<file path="config.mk">
export PLATFORM = ihp-sg13g2
export DESIGN_NAME = wb_trace_fifo
export DESIGN_NICKNAME = d
export VERILOG_FILES = /design/src/rtl/wb_trace_fifo.sv
export SDC_FILE = /design/constraint.sdc
export NUM_CORES = 1
export LEC_CHECK = 0
export BUFFER_PORTS_ARGS = -buffer_cell sg13g2_buf_2
export CORE_MARGIN = 24
export CORE_UTILIZATION = 67
export CTS_BUF_LIST = sg13g2_buf_2
export DETAILED_ROUTE_END_ITERATION = 12
export PLACE_DENSITY = 0.93
export SYNTH_ARGS = -nofsm -noshare
export SYNTH_HDL_FRONTEND = slang
export SYNTH_SLANG_ARGS = --single-unit
</file>
<file path="constraint.sdc">
create_clock -name clk -period 3.3 [get_ports clk]
set_clock_uncertainty 0.05 [all_clocks]
set_input_delay 0.495 -clock clk [delete_from_list [all_inputs] [get_ports clk]]
set_output_delay 0.495 -clock clk [all_outputs]
set_load 0.02 [all_outputs]
</file>
<file path="src/rtl/wb_trace_fifo.sv">
// Captures CPU register writebacks (addr/data/pc) into a first-word fall-through FIFO with commit/drop counters.
// An entry is visible one edge after it is pushed; a push into a full FIFO is dropped unless a pop frees the slot in the same cycle.
module wb_trace_fifo #(
  parameter int DEPTH = 16,
  parameter int AW    = 4
) (
  input  logic          clk,
  input  logic          rst,
  input  logic          clr,
  input  logic          wb_en,
  input  logic [4:0]    wb_addr,
  input  logic [31:0]   wb_data,
  input  logic [31:0]   wb_pc,
  output logic          out_valid,
  input  logic          out_ready,
  output logic [4:0]    out_addr,
  output logic [31:0]   out_data,
  output logic [31:0]   out_pc,
  output logic [AW:0]   level,
  output logic [31:0]   commit_cnt,
  output logic [15:0]   drop_cnt,
  output logic          overflow
);

  typedef struct packed {
    logic [4:0]  addr;
    logic [31:0] data;
    logic [31:0] pc;
  } entry_t;

  localparam logic [AW:0]   FULL_LVL = (AW+1)'(DEPTH);
  localparam logic [AW:0]   LVL_ONE  = (AW+1)'(1);
  localparam logic [AW-1:0] PTR_ONE  = AW'(1);

  entry_t        mem [DEPTH];
  logic [AW-1:0] rd_ptr;
  logic [AW-1:0] wr_ptr;
  logic          push_req;
  logic          pop;
  logic          push_ok;
  logic          drop;

  assign push_req  = wb_en && (wb_addr != 5'd0);
  assign out_valid = (level != '0);
  assign pop       = out_valid && out_ready;
  // A full FIFO still accepts when the head leaves in the same cycle.
  assign push_ok   = push_req && ((level != FULL_LVL) || pop);
  assign drop      = push_req && !push_ok;

  assign out_addr = mem[rd_ptr].addr;
  assign out_data = mem[rd_ptr].data;
  assign out_pc   = mem[rd_ptr].pc;

  // Storage is reset so the head reads as zero after reset.
  always_ff @(posedge clk or negedge rst) begin
    if (!rst) begin
      for (int i = 0; i < DEPTH; i++) mem[i] <= '0;
    end else if (push_ok && !clr) begin
      mem[wr_ptr] <= '{addr: wb_addr, data: wb_data, pc: wb_pc};
    end
  end

  always_ff @(posedge clk or negedge rst) begin
    if (!rst) begin
      rd_ptr     <= '0;
      wr_ptr     <= '0;
      level      <= '0;
      commit_cnt <= '0;
      drop_cnt   <= '0;
      overflow   <= 1'b0;
    end else if (clr) begin
      rd_ptr     <= '0;
      wr_ptr     <= '0;
      level      <= '0;
      commit_cnt <= '0;
      drop_cnt   <= '0;
      overflow   <= 1'b0;
    end else begin
      if (push_ok) wr_ptr <= wr_ptr + PTR_ONE;
      if (pop)     rd_ptr <= rd_ptr + PTR_ONE;
      case ({push_ok, pop})
        2'b10:   level <= level + LVL_ONE;
        2'b01:   level <= level - LVL_ONE;
        default: level <= level;
      endcase
      if (push_req) commit_cnt <= commit_cnt + 32'd1;
      if (drop) begin
        overflow <= 1'b1;
        if (drop_cnt != 16'hFFFF) drop_cnt <= drop_cnt + 16'd1;
      end
    end
  end

endmodule

</file>
==> results of run 1 <==
## state kept, by name, indices dropped and copies added (netlist names)
register / count
rd_ptr: 4
commit_cnt: 32
drop_cnt: 16
overflow: 1
level: 5
mem: 1104
wr_ptr: 4
## final timing paths
path	startpoint	endpoint	cells after the start
min in group asynchronous	rst	mem[967]	3
worst max-delay path	rd_ptr[1]	out_addr[0]	6
worst min register to register	overflow	overflow	2
max in group asynchronous	rst	mem[452]	7
worst max register to register	level[2]	mem[662]	7
worst min-delay path	wb_data[30]	mem[545]	3
## layer usage
layer   vias up  GRT usage (%)  wire [microns]
Metal5        -              0             120
Metal4       19          0.677            8600
Metal3     1172           19.7           82800
Metal2    17100           33.6          106000
Metal1    15500              -               -
## area by class of cell
cell class                      instances  area [sq um]
Clock inverter                        116           659
Multi-Input combinational cell       1739         36200
Fill cell                            5143         41500
Inverter                               14          76.2
Antenna cell                            3          16.3
Clock buffer                          349          3170
Timing Repair Buffer                  947          8100
Sequential cell                      1166         57100
## worst reg2reg max path: stages, from the launching register on
cell and delay, ps:
dfrbpq_1 270, nor4_2 130, a221oi_1 600, and3_2 350, nand3_1 120, buf_1 310
buf_1 360, mux2_1 210
## placed cells by master (no fill, tap or decap), drive strengths merged, types with 4 or more instances in the layout
| cell type | n |
|---|---|
| nor2b | 7 |
| or3 | 18 |
| inv | 130 |
| xnor2 | 14 |
| nor3 | 8 |
| a21oi | 29 |
| nor4 | 4 |
| or4 | 5 |
| and3 | 7 |
| and2 | 12 |
| dlygate4sd3 | 73 |
| dfrbpq | 1166 |
| nand4 | 25 |
| buf | 1223 |
| nand3 | 30 |
| nand2 | 23 |
| mux2 | 1109 |
| nor2 | 45 |
| mux4 | 345 |
| o21ai | 28 |
| xor2 | 19 |
## power by group
group / switching (mW) / internal, mW
registers: 0.515 / 20.5
logic: 2.54 / 4.26
clock network: 3.61 / 2.20
total: 6.67 / 27.0
## what timing repair did
| item | in CTS | in global routing |
|---|---|---|
| setup endpoints to repair | 0 | 12 |
| hold buffers | 66 | 7 |
| hold endpoints to repair | 209 | 70 |
| resized for setup | 0 | 4 |
## cells by family (layout without fill, tap and decap cells)
| group | count (synthesis) | count (layout) | share of synthesized area, % |
|---|---|---|---|
| mux | 1454 | 1454 | 33.6 |
| buf+inv | 425 | 1426 | 5.91 |
| xor+xnor | 33 | 33 | 0.483 |
| other cells | 0 | 3 | 0 |
| flops | 1166 | 1166 | 57.6 |
| compound gates | 60 | 60 | 0.560 |
| simple gates | 192 | 192 | 1.89 |
## metrics by stage
stage	power [mW]	instance area (sq um)
3_5_place_dp	28.0	100000
5_1_grt	34.4	105000
4_1_cts	33.4	105000
2_1_floorplan	26.3	99200
6_report	33.7	105000
3_3_place_gp	27.8	100000
==> metrics, run 1 <==
pwr dens=320 nW/um^2; DR DRC count=0; CTS clk-pin slew, worst paths=60 ps; failing checks=fanout limit; CTS Sinks=1,166; status=finished, violations left; syn nets=3,404; Pre-antenna DRT Iters=5; gpl congestion=0.517; gr ovfl total=0; All-Layer GR Usage=13.2%; Clock Path Buffers=4; area of the mapped netlist=99,200 sq um; Worst path slowest cell=dfrbpq_1; CP Buf/Inv Count=4; CP Max Fanout=8; Final Cycle Share=92.4%; Arr. time, crit path=2500 ps; Startpoint Class=flop; CP cell instances=buf_1 > buf_1 > buf_1 > mux4_1 > mux4_1 > buf_2; most frequent cells after synthesis=dfrbpq_1, mux2_1, mux4_1; drt via density=7.79; relative max-transition margin=71.5%; Yosys Warn Count=1; VDD IR-drop max=0.00521 V; Final Hold Slack=192 ps; largest net degree at the start of global routing=17; Leak=3420 nW; CP endpoint kind=output port; Synth top area share=57.6%; non-filler cells, final=4,334; max_cap viols=0; Fin. Hold Viols=0; number of tapcells=0; H-tree lvl count=6; port buffer count=197; Site Rows=101; Synth area leader=dfrbpq_1; first-pass GRT wire length=293,000 microns; most common cell in the netlist=dfrbpq_1; min cycle time layout=3050 ps; final worst setup slack=252 ps; via count=33,700; Main synth FF type=dfrbpq_1; max-fanout violation count=1; Syn Area/Cell=29.8 sq um; initial antenna violation count=2; Crit path largest cell delay=330 ps; gate count after technology mapping=3,330; Antenna Violating Nets Remaining=0; core area=147,000 sq um; WS Path Type=reg -> out; CTS tree=built; share of layout cells above drive strength 1=15.0%; Max Slew Vio Count=0; Root Buffer Master=buf_2; endpoints failing setup=0; worst endpoint required time=2750 ps; distinct cell type count of the synthesized netlist=35; R2R Setup Slk=780 ps; sequential share of the synthesized area=57.6%; Post-DP HPWL=139,000 microns; vias in the first global route=35,500; largest cells by area after synthesis=dfrbpq_1, mux2_1, mux4_1; post-DR wirelength/cell=45.5 microns; Setup Buffers After CTS=0; Worst path most repeated cell=buf_1; setup TNS=0 ps; Largest delay share family, worst path=buffers and inverters; Detailed Route Iter0 Violations=2,224; Tightest Pin Transition=715 ps; Die Y=433 microns; Clk Latency, worst-skew pair=770 ps; drt total wl=197,000 microns; utilization after layout=71.7%; #FFs+latches synth=1,166; Fmax achieved=328 MHz; IO Pins=198; Die Area=187,000 sq um; dpl ws=486 ps; area grow syn2layout=6.22%; placed instance count=3,793; Die Width=433 microns; Layout Nets=4,282; initial core utilization=67.5%; number of buffers created by CTS=340; HP Class=in -> reg
Power figures use the tool's default switching activity.
==> run 2, diff against run 1 <==
--- a/config.mk
+++ b/config.mk
@@ -5,12 +5,13 @@
 export SDC_FILE = /design/constraint.sdc
 export NUM_CORES = 1
 export LEC_CHECK = 0
+export ABC_AREA = 1
 export BUFFER_PORTS_ARGS = -buffer_cell sg13g2_buf_2
 export CORE_MARGIN = 24
 export CORE_UTILIZATION = 67
 export CTS_BUF_LIST = sg13g2_buf_2
 export DETAILED_ROUTE_END_ITERATION = 12
-export PLACE_DENSITY = 0.93
+export PLACE_DENSITY = 0.94
 export SYNTH_ARGS = -nofsm -noshare
 export SYNTH_HDL_FRONTEND = slang
 export SYNTH_SLANG_ARGS = --single-unit
==> run 2 against run 1 <==
Net effect:
- area after synthesis is 1.2% lower
- critical endpoint is now out_pc[23]
- worst setup slack worse by 7.8 ps
- the run still ends with fanout limit unresolved
- critical path type unchanged
- clock power is 2% higher
==> metrics, run 2 <==
gpl congestion=0.490; Startpoint Class=flop; Synth top area share=58.3%; initial antenna violation count=1; Largest delay share family, worst path=buffers and inverters; All-Layer GR Usage=16.0%; endpoints failing setup=0; VDD IR-drop max=0.00666 V; Syn Area/Cell=16.5 sq um; max-fanout violation count=1; Max Slew Vio Count=0; number of buffers created by CTS=342; CP Buf/Inv Count=7; most frequent cells after synthesis=nand2_1, o21ai_1, dfrbpq_1; Switching Fraction=23.7%; gate count after technology mapping=5,951; register share of total power=64.7%; failing checks=fanout limit; Worst path slowest cell=dfrbpq_2; vias in the first global route=49,200; WS Path Type=reg -> out; Leak=3010 nW; CP Max Fanout=8; Yosys Warn Count=1; most common cell after layout, fill and taps aside=nand2_1; Fin. Hold Viols=0; max reg flops=1,104; Layout Nets=7,141; DR DRC count=0; number of tapcells=0; CP cell instances=buf_4 > buf_2 > buf_2 > buf_2 > buf_4 > buf_2 > mux2_1 > a221oi_1 > nand3b_1 > nand2_1 > buf_2; post-DR wirelength/cell=33.2 microns; syn nets=6,025; CTS tree=built; CTS Sinks=1,166; via count=52,300; distinct cell type count of the synthesized netlist=32; HP Class=in -> async; Final Cycle Share=92.6%; largest cells by area after synthesis=dfrbpq_1, o21ai_1, nand2_1; initial core utilization=67.8%; area grow syn2layout=10.6%; Die Width=430 microns; IO Pins=198; Worst path most repeated cell=buf_2; Int Pwr=24.8 mW; Root Buffer Master=buf_2; largest net degree at the start of global routing=17; # fillers=5,435; sequential share of the synthesized area=58.3%; first-pass GRT wire length=360,000 microns; Detailed Route Iter0 Violations=4,924; setup TNS=0 ps; most frequent cells in the layout=nand2_1, o21ai_1, dfrbpq_1; worst endpoint required time=2750 ps; Synth area leader=dfrbpq_1; H-tree lvl count=6; Tightest Pin Transition=709 ps; Clk Latency, worst-skew pair=780 ps; Clock Power Share=18.3%; Main synth FF type=dfrbpq_1; Post-DP HPWL=167,000 microns; Fmax achieved=327 MHz; combinational power share=17.0%; largest registers=mem x1104, commit_cnt x32, drop_cnt x16; Site Rows=100; core area=144,000 sq um; antenna diode count=0; max_cap viols=0; gr ovfl total=0; Crit path largest cell delay=240 ps; relative max-transition margin=71.7%; area of the mapped netlist=98,000 sq um; Antenna Violating Nets Remaining=0; Arr. time, crit path=2510 ps; NetSw=7.71 mW; Reg with most FFs=mem; Clock Path Buffers=4; port buffer count=197; most common cell in the netlist=nand2_1; status=finished, violations left; pwr dens=300 nW/um^2; Die Y=430 microns; share of layout cells above drive strength 1=10.4%; min cycle time layout=3060 ps; drt total wl=239,000 microns; CTS clk-pin slew, worst paths=60 ps; Pre-antenna DRT Iters=5; CP endpoint kind=output port; #FFs+latches synth=1,166; Final Power=32.5 mW; drt via density=7.26; Die Area=185,000 sq um
-- run 2: changes by cell type after synthesis, sizes merged, moves of 85 or more --
cell	delta
mux2	-1092
inv	+152
nor2	+124
buf	+141
nand3	+394
a22oi	+107
mux4	-345
o21ai	+1240
nand2	+1276
nand2b	+380
a221oi	+85
a21oi	+166
-- run 2: area by class of cell --
class	count	area [sq um]	share of cell area, %
sequential	1166	57100	52.7
multi-input combinational	4067	35300	32.5
timing repair buffer	1324	11200	10.3
clock buffer	357	3240	2.99
clock inverter	119	655	0.604
inverter	166	933	0.861
-- run 2: per-stage QoR --
stage	hold slack [ps]	cell area [sq um]	utilization, %	cells	setup WS (ps)
2_1_floorplan	215	98000	-	5951	1460
3_3_place_gp	224	103000	71.3	6644	569
3_5_place_dp	229	103000	71.3	6644	400
4_1_cts	2.40	108000	74.8	7181	8.63
5_1_grt	87.3	108000	75.0	7199	-13.0
6_report	224	108000	75.0	7199	244
-- run 2: per-layer routing --
metal / routed length, microns / track usage (%) / vias up
Metal1: - / - / 23300
Metal2: 112000 / 40.2 / 24700
Metal3: 98000 / 23.6 / 4095
Metal4: 28300 / 2.02 / 140
Metal5: 934 / 0.0220 / -
-- run 2: logic make-up (layout without fill, tap and decap cells) --
family	Yosys count	in the layout	synth area share, %
AOI/OAI and AO/OA	1666	1666	16.1
xor gates and xnor gates	2	2	0.0296
buffers and inverters	718	1966	5.70
DFF	1166	1166	58.3
muxes	17	17	0.315
and+or+nand+nor	2382	2382	19.5
-- run 2: path summary, 6_finish.rpt --
check / depth (start not counted) / startpoint / endpoint / slack [ps]
max in group asynchronous: 6 / rst / mem[249] / 2050
worst min-delay path: 2 / rst / mem[243] / 220
min in group clk: 4 / wb_data[9] / mem[938] / 240
worst min register to register: 2 / mem[179] / mem[179] / 240
worst max-delay path: 11 / rd_ptr[0] / out_pc[23] / 240
worst max register to register: 11 / level[2] / mem[161] / 680
-- run 2: repair_timing --
| action | CTS | global route |
|---|---|---|
| setup buffers | 0 | 7 |
| hold buffers | 61 | 11 |
| setup endpoints to repair | 55 | 58 |
| hold endpoints to repair | 164 | 108 |
| pin swaps | 0 | 1 |
| resized for setup | 25 | 66 |
-- run 2: power groups by stage --
stage	combinational, mW	sequential [mW]	clock [mW]
after floorplan	3.21	21.2	0
after global placement	4.96	21.3	0
after detailed placement	5.18	21.3	0
after CTS	5.34	21.0	5.70
after global routing	6.00	21.0	6.33
final	5.53	21.0	5.93
==> run 3, diff against run 2 <==
==> constraint.sdc (replaced) <==
create_clock -name clk -period 3.3 [get_ports clk]
set_clock_uncertainty 0.05 [all_clocks]
set_input_delay 0.495 -clock clk [delete_from_list [all_inputs] [get_ports clk]]
set_output_delay 0.495 -clock clk [all_outputs]
set_load 0.1 [all_outputs]
==> run 3 against run 2 <==
Net effect:
- sequential cell count unchanged
- hold slack got worse by 110 ps
- clock power decreased by 2%
- critical endpoint is now out_pc[25]
- via count increased by 1.4%
- sequential share of layout area decreased by 1.1 points
- the run still ends with fanout limit unresolved
==> metrics, run 3 (same netlist as run 2, synthesis figures left out) <==
All-Layer GR Usage=16.3%; pwr dens=323 nW/um^2; hold_sp=wb_pc[15]; Clk Latency, worst-skew pair=780 ps; VDD IR-drop max=0.00772 V; Crit path largest cell delay=260 ps; Int Pwr=26.3 mW; setup TNS=0 ps; Switching Fraction=26.6%; drt via density=7.39; register share of total power=58.7%; IO Pins=198; Leak=2970 nW; Worst path most repeated cell=buf_1; Site Rows=100; CTS tree=built; gpl congestion=0.490; Arr. time, crit path=2530 ps; Die Y=430 microns; number of tapcells=0; Detailed Route Iter0 Violations=5,272; largest net degree at the start of global routing=17; # fillers=5,127; non-filler cells, final=7,175; worst endpoint required time=2750 ps; number of buffers created by CTS=338; max-fanout violation count=1; first-pass GRT wire length=367,000 microns; CP cell instances=nand2_2 > inv_2 > buf_1 > buf_1 > buf_1 > a22oi_1 > o21ai_1 > a21oi_1 > a21oi_1 > buf_16; Tightest Pin Transition=682 ps; endpoints failing setup=0; Reg with most FFs=mem; Root Buffer Master=buf_2; R2R Setup Slk=510 ps; Layout Nets=7,134; status=finished, violations left; area grow syn2layout=13.0%; share of layout cells above drive strength 1=10.7%; Post-DP HPWL=168,000 microns; gr ovfl total=0; fin area=111,000 sq um; dpl cell area=106,000 sq um; post-DR wirelength/cell=33.9 microns; CP Max Fanout=8; most common cell after layout, fill and taps aside=nand2_1; Clock Power Share=16.3%; Antenna Violating Nets Remaining=0; Crit. Startpoint=rd_ptr[1]; Fmax achieved=325 MHz; Die Area=185,000 sq um; via count=53,000; relative max-transition margin=72.8%; failing checks=fanout limit; H-tree lvl count=6; Fin. Hold Viols=0; largest registers=mem x1104, commit_cnt x32, drop_cnt x16; initial core utilization=67.8%; Final Cycle Share=93.2%; combinational power share=25.0%; initial antenna violation count=1; max_cap viols=0; antenna diode count=0; Clock Path Buffers=4; placed instance count=6,649; origin of the critical flop-to-flop path=level[2]; Worst R2R Path Depth=10; HP Class=in -> reg; max reg flops=1,104; Startpoint Class=flop; Worst path slowest cell=dfrbpq_1; Critical R2R Capture=mem[723]; NetSw=9.50 mW; most frequent cells in the layout=nand2_1, o21ai_1, dfrbpq_1; Worst Setup EP=out_pc[25]; Pre-antenna DRT Iters=5; min cycle time layout=3080 ps; Max Slew Vio Count=0; core area=144,000 sq um; CP endpoint kind=output port; DR DRC count=0; vias in the first global route=49,800; Die Width=430 microns; CTS clk-pin slew, worst paths=70 ps; CTS Sinks=1,166; drt total wl=243,000 microns; WS Path Type=reg -> out; port buffer count=197
run 3: cell types whose count changed in the layout (fill, tap and decap cells not counted), sizes merged:
cell,previous run,this run
buf,1609,1595
dlygate4sd3,72,67
inv,285,280
run 3: layer usage:
layer / routed length [microns] / track usage [%] / vias to the layer above
Metal3: 97500 / 23.5 / 4664
Metal2: 113000 / 41.4 / 24900
Metal4: 31400 / 2.23 / 148
Metal1: - / - / 23300
Metal5: 1380 / 0.101 / -
run 3: power by group through the flow:
stage | combinational (mW) | clock (mW) | sequential (mW)
floorplan | 4.70 | 0 | 21.3
global placement | 8.31 | 0 | 21.3
detailed placement | 8.56 | 0 | 21.3
CTS | 8.76 | 5.58 | 21.0
global route | 9.43 | 6.20 | 21.1
finish | 8.94 | 5.82 | 21.0
run 3: worst max-delay path, delay by kind of cell (launching register included):
family	cells	cell delay, ps
buf+inv	5	910
simple gates	1	80
compound gates	4	510
flops	1	260
run 3: what timing repair did:
action	in CTS	in global routing
hold buffers	59	8
hold endpoints to repair	168	70
setup endpoints to repair	49	63
setup buffers	0	4
resized for setup	30	94
pin swaps	0	7
run 3: through the flow:
stage / utilization, % / power [mW] / hold slack (ps) / worst slack [ps]
finish: 76.7 / 35.8 / 118 / 224
global route: 76.7 / 36.7 / 5.94 / -23.7
CTS: 76.4 / 35.3 / 6.74 / -23.8
detailed placement: 73.1 / 29.9 / 228 / 107
global placement: 73.1 / 29.6 / 224 / 265
floorplan: - / 26.0 / 215 / 950
run 3: final cells by class:
| class | instances | area [sq um] | share of cell area, % |
|---|---|---|---|
| Sequential cell | 1166 | 57100 | 51.6 |
| Multi-Input combinational cell | 4067 | 35300 | 31.9 |
| Timing Repair Buffer | 1321 | 13600 | 12.3 |
| Clock buffer | 341 | 3090 | 2.79 |
| Inverter | 166 | 929 | 0.839 |
| Clock inverter | 114 | 630 | 0.569 |
run 3: worst min-delay path by stage:
stage | cells after the start | endpoint | slack, ps
after floorplan | 2 | mem[403] | 220
after global placement | 2 | mem[705] | 220
after detailed placement | 2 | mem[1040] | 230
after CTS | 4 | mem[879] | 7
after global routing | 4 | mem[828] | 6
final | 4 | mem[360] | 120
